[src/rtl/roclk_seq_hs.sv]
// roclk_seq_hs: sequential two-layer binary neural network classifier with start/valid/ready handshake.
// Ports: clk, rst (async, active-high); start/features/in_ready accept a request in IDLE;
// out_valid/out_ready/prediction/score deliver the argmax class and its popcount score in DONE.
module roclk_seq_hs #(
  parameter int FEAT_CNT = 4,
  parameter int FEAT_BITS = 4,
  parameter int HIDDEN_CNT = 4,
  parameter int CLASS_CNT = 4,
  parameter int PAR = 1,
  parameter logic [HIDDEN_CNT*FEAT_CNT-1:0] Weights0 = '0,
  parameter logic [CLASS_CNT*HIDDEN_CNT-1:0] Weights1 = '0
) (
  input  logic                               clk,
  input  logic                               rst,
  input  logic                               start,
  input  logic [FEAT_CNT*FEAT_BITS-1:0]      features,
  output logic                               in_ready,
  output logic                               out_valid,
  input  logic                               out_ready,
  output logic [$clog2(CLASS_CNT)-1:0]       prediction,
  output logic [$clog2(HIDDEN_CNT+1)-1:0]    score
);
  localparam int SW = FEAT_BITS + $clog2(FEAT_CNT) + 1;
  localparam int NG = HIDDEN_CNT / PAR;
  localparam int GW = NG > 1 ? $clog2(NG) : 1;
  localparam int CW = $clog2(CLASS_CNT);
  localparam int SCW = $clog2(HIDDEN_CNT + 1);
  typedef enum logic [1:0] {IDLE, HIDDEN, CLASS, DONE} state_t;
  state_t state_q;
  logic [FEAT_CNT*FEAT_BITS-1:0] feat_q;
  logic [HIDDEN_CNT-1:0] hid_q, hid_d, agree;
  logic [GW-1:0] g_q;
  logic [CW-1:0] c_q, idx_q, idx_d;
  logic [SCW-1:0] best_q, best_d, s_c;
  logic take;
  function automatic logic fire(input logic [FEAT_CNT-1:0] w, input logic [FEAT_CNT*FEAT_BITS-1:0] f);
    logic signed [SW-1:0] s;
    s = '0;
    for (int i = 0; i < FEAT_CNT; i++)
      s = w[i] ? s + SW'(f[i*FEAT_BITS +: FEAT_BITS]) : s - SW'(f[i*FEAT_BITS +: FEAT_BITS]);
    return !s[SW-1];
  endfunction
  // Shifts select the active weight rows so every index stays width-exact.
  always_comb begin
    hid_d = hid_q;
    for (int p = 0; p < PAR; p++)
      hid_d = (hid_d & ~(HIDDEN_CNT'(1) << (int'(g_q) * PAR + p)))
            | (HIDDEN_CNT'(fire(FEAT_CNT'(Weights0 >> ((int'(g_q) * PAR + p) * FEAT_CNT)), feat_q))
               << (int'(g_q) * PAR + p));
    agree = ~(hid_q ^ HIDDEN_CNT'(Weights1 >> (int'(c_q) * HIDDEN_CNT)));
    s_c = '0;
    for (int j = 0; j < HIDDEN_CNT; j++) s_c = s_c + SCW'(agree[j]);
    take = (c_q == '0) || (s_c > best_q);
    best_d = take ? s_c : best_q;
    idx_d = take ? c_q : idx_q;
  end
  always_ff @(posedge clk or posedge rst) begin
    if (rst) begin
      state_q <= IDLE;
      in_ready <= 1'b1;
      out_valid <= 1'b0;
      prediction <= '0;
      score <= '0;
      feat_q <= '0;
      hid_q <= '0;
      g_q <= '0;
      c_q <= '0;
      idx_q <= '0;
      best_q <= '0;
    end else begin
      case (state_q)
        IDLE: if (start) begin
          feat_q <= features;
          hid_q <= '0;
          g_q <= '0;
          in_ready <= 1'b0;
          state_q <= HIDDEN;
        end
        HIDDEN: begin
          hid_q <= hid_d;
          g_q <= g_q + 1'b1;
          if (g_q == GW'(NG - 1)) begin
            c_q <= '0;
            state_q <= CLASS;
          end
        end
        CLASS: begin
          best_q <= best_d;
          idx_q <= idx_d;
          c_q <= c_q + 1'b1;
          if (c_q == CW'(CLASS_CNT - 1)) begin
            prediction <= idx_d;
            score <= best_d;
            out_valid <= 1'b1;
            state_q <= DONE;
          end
        end
        DONE: if (out_ready) begin
          out_valid <= 1'b0;
          in_ready <= 1'b1;
          state_q <= IDLE;
        end
        default: state_q <= IDLE;
      endcase
    end
  end
endmodule

[config.mk]
export PLATFORM = asap7
export DESIGN_NAME = roclk_seq_hs
export DESIGN_NICKNAME = d
export VERILOG_FILES = /design/src/rtl/roclk_seq_hs.sv
export SDC_FILE = /design/constraint.sdc
export NUM_CORES = 1
export LEC_CHECK = 0
export BUFFER_PORTS_ARGS = -buffer_cell BUFx2_ASAP7_75t_R
export CELL_PAD_IN_SITES_DETAIL_PLACEMENT = 0
export CELL_PAD_IN_SITES_GLOBAL_PLACEMENT = 1
export CORE_MARGIN = 1.5
export CORE_UTILIZATION = 32
export CORNER = WC
export DETAILED_ROUTE_END_ITERATION = 6
export PLACE_DENSITY_LB_ADDON = 0.1
export SETUP_SLACK_MARGIN = 5.0
export SLEW_MARGIN = 20
export SYNTH_ARGS = -nofsm -noshare
export SYNTH_HDL_FRONTEND = slang
export SYNTH_SLANG_ARGS = --single-unit
[constraint.sdc]
# times in ps, capacitances in fF
create_clock -name clk -period 1230 [get_ports clk]
set_clock_uncertainty 15 [all_clocks]
set_input_delay 123 -clock clk [delete_from_list [all_inputs] [get_ports clk]]
set_output_delay 123 -clock clk [all_outputs]
set_load 0.5 [all_outputs]
==> impl_metrics.json, run 1 <==
{
  "overflow": 0,
  "worstSetupStartpointType": "flop",
  "ys_ff_latch": 38,
  "dp_slack_ps": 689,
  "regArea_um2": 14.4,
  "vias": 1867,
  "critPathKind": "flop to flop",
  "leakagePower_uw": 0.274,
  "worstSetupEndpointType": "flop",
  "clk_latency_ps": 79,
  "ioPinCount": 27,
  "layout_min_cycle_time_ps": 548,
  "cp_data_arrival_time_ps": 610,
  "pwr_density_cell_mw_per_mm2": 4050,
  "setup_slack_ps": 682,
  "timing.fmax_ghz": 1.83,
  "grt_pass1_wl_um": 824,
  "dieHeight_um": 12.5,
  "routabilityCongestion": 0.498,
  "yosys.area.top_type": "DFFASRHQNx1",
  "cts-resized-gates": 0,
  "yosys.area_share.simple_pct": 18.7,
  "rsz0062_at_grt": "false",
  "routed_wl_um": 488,
  "drv_slew": 0,
  "drt_pass1_iterations": 2,
  "route.detailed.drc": 0,
  "synth_area_leaders": "DFFASRHQNx1 50%, OA21x2 7.8%, NAND2x1 6.4%",
  "status": "complete, no violations",
  "hold_violations": 0,
  "synth_adder_area_share_pct": 0.713,
  "postCtsSetupRepairBufs": 0,
  "start_util_pct": 33.2,
  "syn_inst": 195,
  "clk_pin_slew_ps": 53,
  "grt_max_degree": 35,
  "stdcell_count": 321,
  "drive_above_1_share_pct": 30.0,
  "htree_levels": 2,
  "portBuffers": 26,
  "drt_iter0_markers": 59,
  "worst_slew_margin_rel_pct": 29.7,
  "multiInputGateArea_um2": 11.7,
  "synthXorXnorAreaFrac_pct": 1.12,
  "dieArea_um2": 155,
  "track_usage_pct": 4.15,
  "drtAntennaViolNets": 0,
  "tns_ps": 0,
  "grt_pass1_vias": 1758,
  "cts_root_buffer": "BUFx2",
  "avgSynthCellArea_um2": 0.147,
  "synth-seq-area-share_pct": 50.3,
  "synth_compound_area_share_pct": 20.5,
  "hold_buffers": 0,
  "tritoncts": "built",
  "fillers": 471,
  "area_growth_pct": 17.0,
  "numCtsBuffers": 5,
  "wire_per_inst_um": 1.52,
  "total_power_uw": 136,
  "vias_per_cell": 5.82,
  "timing.final.crit_share_pct": 44.5,
  "cts.sinks": 38,
  "diodes": 0,
  "yosys_warnings": 1,
  "place_inst": 314,
  "cp.required_ps": 1292,
  "core_area_um2": 86.3,
  "finalNetCount": 274,
  "yosysUniqueCellTypes": 25,
  "ir_worst_vdd_mv": 0.780,
  "synth_comb_area_leader": "compound AO/OA/AOI/OAI gates",
  "worst-path-max-fanout": 10,
  "synth_top_area_share_pct": 50.3,
  "hold_class": "primary input to flop",
  "die_w_um": 12.5,
  "reg2reg_setup_slack_ps": 682,
  "cap_violations": 0,
  "setup_viol": 0,
  "rows": 34,
  "syn-cell-area_um2": 28.6,
  "dp_hpwl_um": 367,
  "clockBufferDepth": 2,
  "worst_slew_pin_slew_ps": 225
}
## stage by stage
step                area (um2)  util (%)  hold WS (ps)
finish                    33.5      38.8          53.7
global route              33.5      38.8          45.2
CTS                       33.5      38.8          50.9
detailed placement        33.0      38.2          68.9
global placement          33.0      38.2          68.3
floorplan                 30.3         -          65.7
## layout make-up
cell class              instances  share of cell area [%]
multi-input cells             116                    35.0
inverters                      26                    3.44
clock inverters                 1                   0.261
flip-flops and latches         38                    43.0
tie cells                      38                    4.96
clock buffers                   6                    1.31
well taps                      68                    5.92
repair buffers                 28                    6.09
## state kept, by name, summed over array words and instances (netlist names)
| register | flops |
|---|---|
| state_q | 2 |
| prediction | 2 |
| g_q | 2 |
| idx_q | 2 |
| c_q | 2 |
| in_ready | 1 |
| out_valid | 1 |
| score | 3 |
| hid_q | 4 |
| feat_q | 16 |
| best_q | 3 |
## critical path, stage by stage (launching register included)
cell and delay [ps]:
DFFASRHQNx1 95, INVx1 30, FAx1 145, AND4x1 57
OR3x1 80, OR4x1 67, OA211x2 57
## final timing paths
check	from	endpoint	depth (start not counted)
max in group asynchronous	rst	in_ready	3
min reg2reg	idx_q[1]	idx_q[1]	1
max reg2reg	hid_q[1]	score[0]	6
max	hid_q[1]	score[0]	6
min in group asynchronous	rst	prediction[1]	2
min	features[8]	feat_q[8]	2
## cell usage in the layout, fill, tap and decap left out, types with 2 or more instances in the layout
| cell type | count |
|---|---|
| AND2x2 | 7 |
| AND3x1 | 8 |
| AND4x1 | 5 |
| AO21x1 | 13 |
| AO32x1 | 5 |
| AOI21x1 | 4 |
| BUFx2 | 34 |
| DFFASRHQNx1 | 38 |
| INVx1 | 25 |
| NAND2x1 | 21 |
| NOR2x1 | 2 |
| OA211x2 | 7 |
| OA21x2 | 22 |
| OAI21x1 | 4 |
| OR3x1 | 5 |
| OR4x1 | 4 |
| OR4x2 | 2 |
| TIEHIx1 | 38 |
| XNOR2x2 | 2 |
## logic make-up (layout without fill, tap and decap cells)
logic type | Yosys count | after routing
simple gates | 57 | 57
xor+xnor | 2 | 2
compound gates | 56 | 56
flops | 38 | 38
other cells | 1 | 38
buf+inv | 40 | 61
fa+ha+maj | 1 | 1
## power breakdown
group | leakage [uW] | switching [uW] | internal (uW)
Combinational | 0.175 | 29.0 | 34.0
Clock | 0.00707 | 9.10 | 4.21
Sequential | 0.0911 | 12.3 | 46.8
## synth_stat cells
master and instances:
OR4x2 2, OR4x1 4, NAND3x1 1, OA211x2 7, OAI22x1 1, OA21x2 22
AND5x1 1, FAx1 1, NAND2x1 21, AND2x2 7, AOI21x1 4, INVx1 26
BUFx6f 4, DFFASRHQNx1 38, TIEHIx1 1, NOR2x1 2, OAI21x1 4, AO32x1 5
OR3x1 5, AO21x1 13, AND3x1 8, AND4x1 5, BUFx2 10, NOR3x1 1
XNOR2x2 2
## metal layers
layer	vias up	track usage, %	wire (um)
M6	0	0	0
M4	15	2.21	40
M7	-	0	0
M1	732	-	-
M2	1053	8.91	198
M3	67	7.96	231
M5	0	1.29	17
No activity file was read; power rests on OpenSTA's default activity.
==> run 2: changes to the inputs <==
--- a/config.mk
+++ b/config.mk
@@ -5,6 +5,7 @@
 export SDC_FILE = /design/constraint.sdc
 export NUM_CORES = 1
 export LEC_CHECK = 0
+export ABC_AREA = 1
 export BUFFER_PORTS_ARGS = -buffer_cell BUFx2_ASAP7_75t_R
 export CELL_PAD_IN_SITES_DETAIL_PLACEMENT = 0
 export CELL_PAD_IN_SITES_GLOBAL_PLACEMENT = 1
==> constraint.sdc (replaced) <==
# times in ps, capacitances in fF
create_clock -name clk -period 510 [get_ports clk]
set_clock_uncertainty 15 [all_clocks]
set_input_delay 51 -clock clk [delete_from_list [all_inputs] [get_ports clk]]
set_output_delay 51 -clock clk [all_outputs]
set_load 0.5 [all_outputs]
==> run 2 against run 1 <==
  * The flow now finishes with violations (negative setup slack)
  * Largest power group unchanged
  * Final cell count up 25%
  * Sequential power up 140%
  * Combinational power grew to 3.8 times the previous value
==> impl_metrics.json, run 2 <==
{
  "core_area_um2": 91.9,
  "grt.m2_usage_pct": 9.00,
  "syn-cell-area_um2": 30.6,
  "r2r_cells": 10,
  "worstSetupEndpointType": "flop",
  "synth_adder_area_share_pct": 0.668,
  "overflow": 0,
  "portBuffers": 26,
  "synthXorXnorAreaFrac_pct": 1.05,
  "grt_pass1_wl_um": 914,
  "avgSynthCellArea_um2": 0.142,
  "violations": "negative setup slack",
  "worst-path-max-fanout": 6,
  "numCtsBuffers": 5,
  "ys_ff_latch": 38,
  "fillers": 524,
  "die_w_um": 12.8,
  "syn_inst": 216,
  "cp.required_ps": 544,
  "status": "complete, but fails checks",
  "setup_viol": 8,
  "cap_violations": 0,
  "timing.fmax_ghz": 1.91,
  "largest_reg_flops": 16,
  "busiest_layer": "M2",
  "reg2reg_setup_slack_ps": -13,
  "diodes": 0,
  "timing.final.crit_share_pct": 102,
  "dp_slack_ps": -39.0,
  "ioPinCount": 27,
  "area_growth_pct": 31.4,
  "most-common-layout-cells": "78 x BUFx2, 38 x DFFASRHQNx1, 38 x TIEHIx1",
  "setup_slack_ps": -12.6,
  "synth_area_leaders": "DFFASRHQNx1 47%, AOI21x1 8.4%, AO21x1 7.2%",
  "whs_endpoint": "in_ready",
  "hold_depth": 4,
  "wire_per_inst_um": 1.36,
  "rsz0062_at_grt": "true",
  "critPathKind": "flop to flop",
  "rows": 35,
  "yosys.area.top_type": "DFFASRHQNx1",
  "tritoncts": "built",
  "yosys_most_used_dff": "DFFASRHQNx1",
  "drt_pass1_iterations": 2,
  "hold_class": "primary input to flop",
  "leakagePower_uw": 0.348,
  "vias": 2115,
  "drtAntennaViolNets": 0,
  "worstSetupStartpointType": "flop",
  "total_power_uw": 424,
  "stdcell_count": 400,
  "clk_latency_ps": 78,
  "reg_top3": "feat_q: 16 flops, hid_q: 4 flops",
  "dieHeight_um": 12.8,
  "htree_levels": 2,
  "layout_commonest_cell": "BUFx2",
  "grt_pass1_vias": 2070,
  "track_usage_pct": 4.21,
  "worst_slew_margin_rel_pct": 39.4,
  "yosys.area_share.simple_pct": 22.9,
  "yosysUniqueCellTypes": 24,
  "dp_hpwl_um": 411,
  "reg2reg_from": "hid_q[1]",
  "grt_use_m4_pct": 1.79,
  "place_inst": 355,
  "cp_data_arrival_time_ps": 557,
  "routabilityCongestion": 0.522,
  "routed_wl_um": 542,
  "synth_common_cells": "38 x DFFASRHQNx1, 31 x INVx1, 25 x AO21x1",
  "cts.sinks": 38,
  "async_flop_share_pct": 100,
  "yosys_warnings": 1,
  "cts_root_buffer": "BUFx2",
  "drive_above_1_share_pct": 32.4,
  "vias_per_cell": 5.29,
  "synth-seq-area-share_pct": 47.1,
  "hold_violations": 0,
  "dieArea_um2": 163,
  "finalNetCount": 350,
  "use_m3_pct": 8.47,
  "yosysMostFrequentCell": "DFFASRHQNx1",
  "grt_max_degree": 29,
  "synth_comb_area_leader": "simple AND/OR/NAND/NOR gates",
  "drt_iter0_markers": 13,
  "start_util_pct": 33.3,
  "hp-start": "out_ready",
  "worst_slew_pin_slew_ps": 194,
  "multiInputGateArea_um2": 13.7,
  "pwr_density_cell_mw_per_mm2": 10500,
  "largest-register": "feat_q",
  "clk_pin_slew_ps": 52,
  "worst_r2r_endpoint": "score[2]",
  "synth_top_area_share_pct": 47.1,
  "route.detailed.drc": 0,
  "regArea_um2": 14.4,
  "ir_worst_vdd_mv": 2.35,
  "synth_compound_area_share_pct": 20.3,
  "layout_min_cycle_time_ps": 523,
  "clockBufferDepth": 2,
  "drv_slew": 0
}
run 2: cell types whose count changed after synthesis, moves of 4 or more:
cell     change
NAND2x1      -4
OA21x2      -21
OA211x2      -7
INVx1        +5
OAI21x1      +6
OR4x1        -4
NOR2x1      +22
AO32x1       -5
BUFx2        -5
AOI21x1     +18
AO21x1      +12
run 2: stage by stage:
step / TNS (ps) / area (um2) / hold slack, ps / utilization [%]
global placement: -213 / 36.6 / 67.6 / 39.9
floorplan: 0 / 32.2 / 46.6 / -
CTS: -120 / 38.8 / 0.630 / 42.3
global route: -295 / 40.2 / 0.344 / 43.7
detailed placement: -311 / 36.6 / 67.7 / 39.9
finish: -73.6 / 40.2 / 5.39 / 43.7
run 2: cells by family (layout without fill, tap and decap cells):
logic type,count (synthesis),after routing
and+or+nand+nor,73,73
adders and majority gates,1,1
buffers and inverters,42,119
xor gates and xnor gates,2,2
other,1,38
AOI/OAI and AO/OA,59,59
DFF,38,38
run 2: what timing repair did:
item,in CTS,in global routing
endpoints found under the setup margin,10,10
hold endpoints to repair,40,14
setup buffers,2,4
pin swaps,1,1
hold buffers,17,14
gates resized for setup,0,2
run 2: area by class of cell:
| class | count | share of cell area [%] |
|---|---|---|
| tie cells | 38 | 4.14 |
| well taps | 70 | 5.08 |
| repair buffers | 77 | 14.7 |
| clock buffers | 8 | 2.03 |
| flip-flops and latches | 38 | 35.8 |
| multi-input cells | 135 | 34.2 |
| inverters | 34 | 4.06 |
run 2: layer usage:
| layer | vias to the layer above | wire length (um) |
|---|---|---|
| M4 | 16 | 34 |
| M2 | 1162 | 233 |
| M1 | 874 | - |
| M6 | 0 | 0 |
| M3 | 63 | 259 |
| M5 | 0 | 15 |
| M7 | - | 0 |
run 2: worst max path at each step:
stage,from,end,cells after the start
6_report,hid_q[1],score[2],10
5_1_grt,hid_q[0],score[2],10
4_1_cts,hid_q[1],score[2],10
3_5_place_dp,hid_q[0],score[2],10
3_3_place_gp,hid_q[0],score[2],10
2_1_floorplan,hid_q[1],prediction[0],10
run 2: power by group:
part	total [uW]	leakage [uW]	switching, uW	internal, uW
Clock	42.8	0.0132	21.9	20.9
Sequential	141	0.0891	25.4	116
Combinational	239	0.246	126	113
Total	424	0.348	173	250
run 2: worst max-delay path, stage by stage, from the launching register on:
cell and delay [ps]:
DFFASRHQNx1 102, INVx2 22, FAx1 92, BUFx8 54
XOR2x2 54, NAND2x1 16, NOR2x1 20, OAI21x1 38
NAND3x1 32, NAND2x1 27, AOI21x1 21
==> run 3: changes to the inputs <==
--- a/config.mk
+++ b/config.mk
@@ -10,7 +10,7 @@
 export CELL_PAD_IN_SITES_DETAIL_PLACEMENT = 0
 export CELL_PAD_IN_SITES_GLOBAL_PLACEMENT = 1
 export CORE_MARGIN = 1.5
-export CORE_UTILIZATION = 32
+export CORE_UTILIZATION = 42
 export CORNER = WC
 export DETAILED_ROUTE_END_ITERATION = 6
 export PLACE_DENSITY_LB_ADDON = 0.1
==> constraint.sdc (replaced) <==
# times in ps, capacitances in fF
create_clock -name clk -period 423 [get_ports clk]
set_clock_uncertainty 15 [all_clocks]
set_input_delay 42.3 -clock clk [delete_from_list [all_inputs] [get_ports clk]]
set_output_delay 42.3 -clock clk [all_outputs]
set_load 0.5 [all_outputs]
==> run 3 against run 2 <==
  * The run still ends with negative setup slack unresolved
  * Combinational power rose by 23%
  * Global-route usage rose by 0.89 points
  * Worst hold slack improved by 11 ps
  * Fmax rose by 3.2%
  * Design area rose by 0.69%
  * Sequential power rose by 21%
  * Clock-buffer cell count fell by 2
  * Critical endpoint is now prediction[1]
  * Highest routed layer unchanged
==> impl_metrics.json, run 3 (same netlist as run 2, synthesis figures left out) <==
{
  "status": "complete, but fails checks",
  "violations": "negative setup slack",
  "vias_per_cell": 5.34,
  "rsz0062_at_grt": "true",
  "drive_above_1_share_pct": 34.0,
  "busiest_layer": "M3",
  "cp_data_arrival_time_ps": 543,
  "rows": 31,
  "grt_max_degree": 34,
  "start_util_pct": 43.1,
  "leakagePower_uw": 0.357,
  "route.detailed.drc": 0,
  "worst_slew_margin_rel_pct": 60.8,
  "layout_min_cycle_time_ps": 506,
  "total_power_uw": 507,
  "reg_top3": "feat_q: 16 flops, hid_q: 4 flops",
  "drv_slew": 0,
  "clk_latency_ps": 79,
  "drtAntennaViolNets": 0,
  "largest-register": "feat_q",
  "area_growth_pct": 32.3,
  "clk_pin_slew_ps": 55,
  "hold_violations": 0,
  "place_inst": 351,
  "htree_levels": 2,
  "portBuffers": 26,
  "setup_viol": 10,
  "routed_wl_um": 521,
  "routabilityCongestion": 0.519,
  "numCtsBuffers": 5,
  "worst-path-max-fanout": 7,
  "cts.sinks": 38,
  "dieHeight_um": 11.5,
  "timing.final.crit_share_pct": 120,
  "drt_iter0_markers": 33,
  "tns_ps": -760,
  "grt_pass1_wl_um": 922,
  "pwr_density_cell_mw_per_mm2": 12500,
  "track_usage_pct": 5.10,
  "dp_hpwl_um": 391,
  "wire_per_inst_um": 1.30,
  "tritoncts": "built",
  "cp_slowest_stage_delay_ps": 109,
  "finalNetCount": 359,
  "cap_violations": 0,
  "core_area_um2": 71.0,
  "worstSetupEndpointType": "flop",
  "crit_chain": "INVx2 > FAx1 > BUFx8 > XOR2x2 > NAND2x1 > NOR2x1 > OAI21x1 > NAND3x1 > NAND2x1 > AOI21x1",
  "grt_use_m4_pct": 1.90,
  "vias": 2135,
  "grt_pass1_vias": 2140,
  "worst_slew_pin_slew_ps": 126,
  "grt.m2_usage_pct": 10.5,
  "stdcell_count": 400,
  "diodes": 0,
  "clockBufferDepth": 2,
  "cts_root_buffer": "BUFx2",
  "path_common_cell": "NAND2x1",
  "largest_reg_flops": 16,
  "ir_worst_vdd_mv": 2.85,
  "place_area_um2": 36.7,
  "ioPinCount": 27,
  "timing.fmax_ghz": 1.98,
  "dieArea_um2": 133,
  "use_m3_pct": 10.9,
  "critPathSlowestCell": "DFFASRHQNx1",
  "drt_pass1_iterations": 3,
  "critPathKind": "flop to flop",
  "worstSetupStartpointType": "flop",
  "overflow": 0,
  "most-common-layout-cells": "82 x BUFx2, 38 x DFFASRHQNx1, 38 x TIEHIx1",
  "design_area_um2": 40.5,
  "die_w_um": 11.5,
  "setup_slack_ps": -83.2,
  "cp.required_ps": 460,
  "layout_commonest_cell": "BUFx2",
  "hold_class": "primary input to async pin"
}
==> run 3: per-layer routing <==
layer	vias to the layer above	part of all wire (%)	wire, um
M1	891	-	-
M2	1168	39	201
M3	58	52	269
M4	18	6.0	31
M5	0	3.3	17
M6	0	0	0
M7	-	0	0
==> run 3: path summary, 6_finish.rpt <==
kind	to	slack (ps)	depth (start not counted)	startpoint
max in group asynchronous	best_q[1]	241	5	rst
max	prediction[1]	-83	10	hid_q[1]
min	feat_q[12]	16	4	rst
min in group clk	g_q[1]	20	3	start
max reg2reg	prediction[1]	-83	10	hid_q[1]
min reg2reg	in_ready	65	1	in_ready
==> run 3: timing repair <==
action	4_1_cts	5_1_grt
pin swaps	2	6
resized for setup	1	1
setup endpoints to repair	10	10
hold buffers	35	0
setup buffers	5	2
gates cloned	0	0
hold endpoints to repair	35	0
==> run 3: final cells by class <==
class	count	area (um2)
Fill cell	405	30.5
Timing Repair Buffer	86	6.60
Clock inverter	1	0.0729
Tie cell	38	1.66
Clock buffer	6	0.539
Sequential cell	38	14.4
Inverter	34	1.63
Tap cell	62	1.81
Multi-Input combinational cell	135	13.7
==> run 3: through the flow <==
step / hold WS, ps / worst slack (ps) / utilization (%)
2_1_floorplan: 37.9 / -77.9 / -
3_3_place_gp: 63.4 / -81.3 / 51.8
3_5_place_dp: 63.7 / -86.2 / 51.8
4_1_cts: 15.4 / -81.3 / 56.8
5_1_grt: 13.2 / -99.8 / 57.0
6_report: 16.0 / -83.2 / 57.0
==> run 3: critical path: cells and delay by family (launching register included) <==
| kind | cells | cell delay, ps |
|---|---|---|
| flip-flops | 1 | 109 |
| AND/OR/NAND/NOR | 4 | 93 |
| buffers and inverters | 2 | 80 |
| adder cells (fa/ha/maj) | 1 | 69 |
| AO/OA/AOI/OAI | 2 | 58 |
| XOR/XNOR | 1 | 55 |
==> run 3: power breakdown <==
group / internal [uW] / switching (uW) / total [uW]
registers: 140 / 30.7 / 171
logic: 141 / 153 / 294
clock network: 16.5 / 26.2 / 42.7
total: 297 / 210 / 507
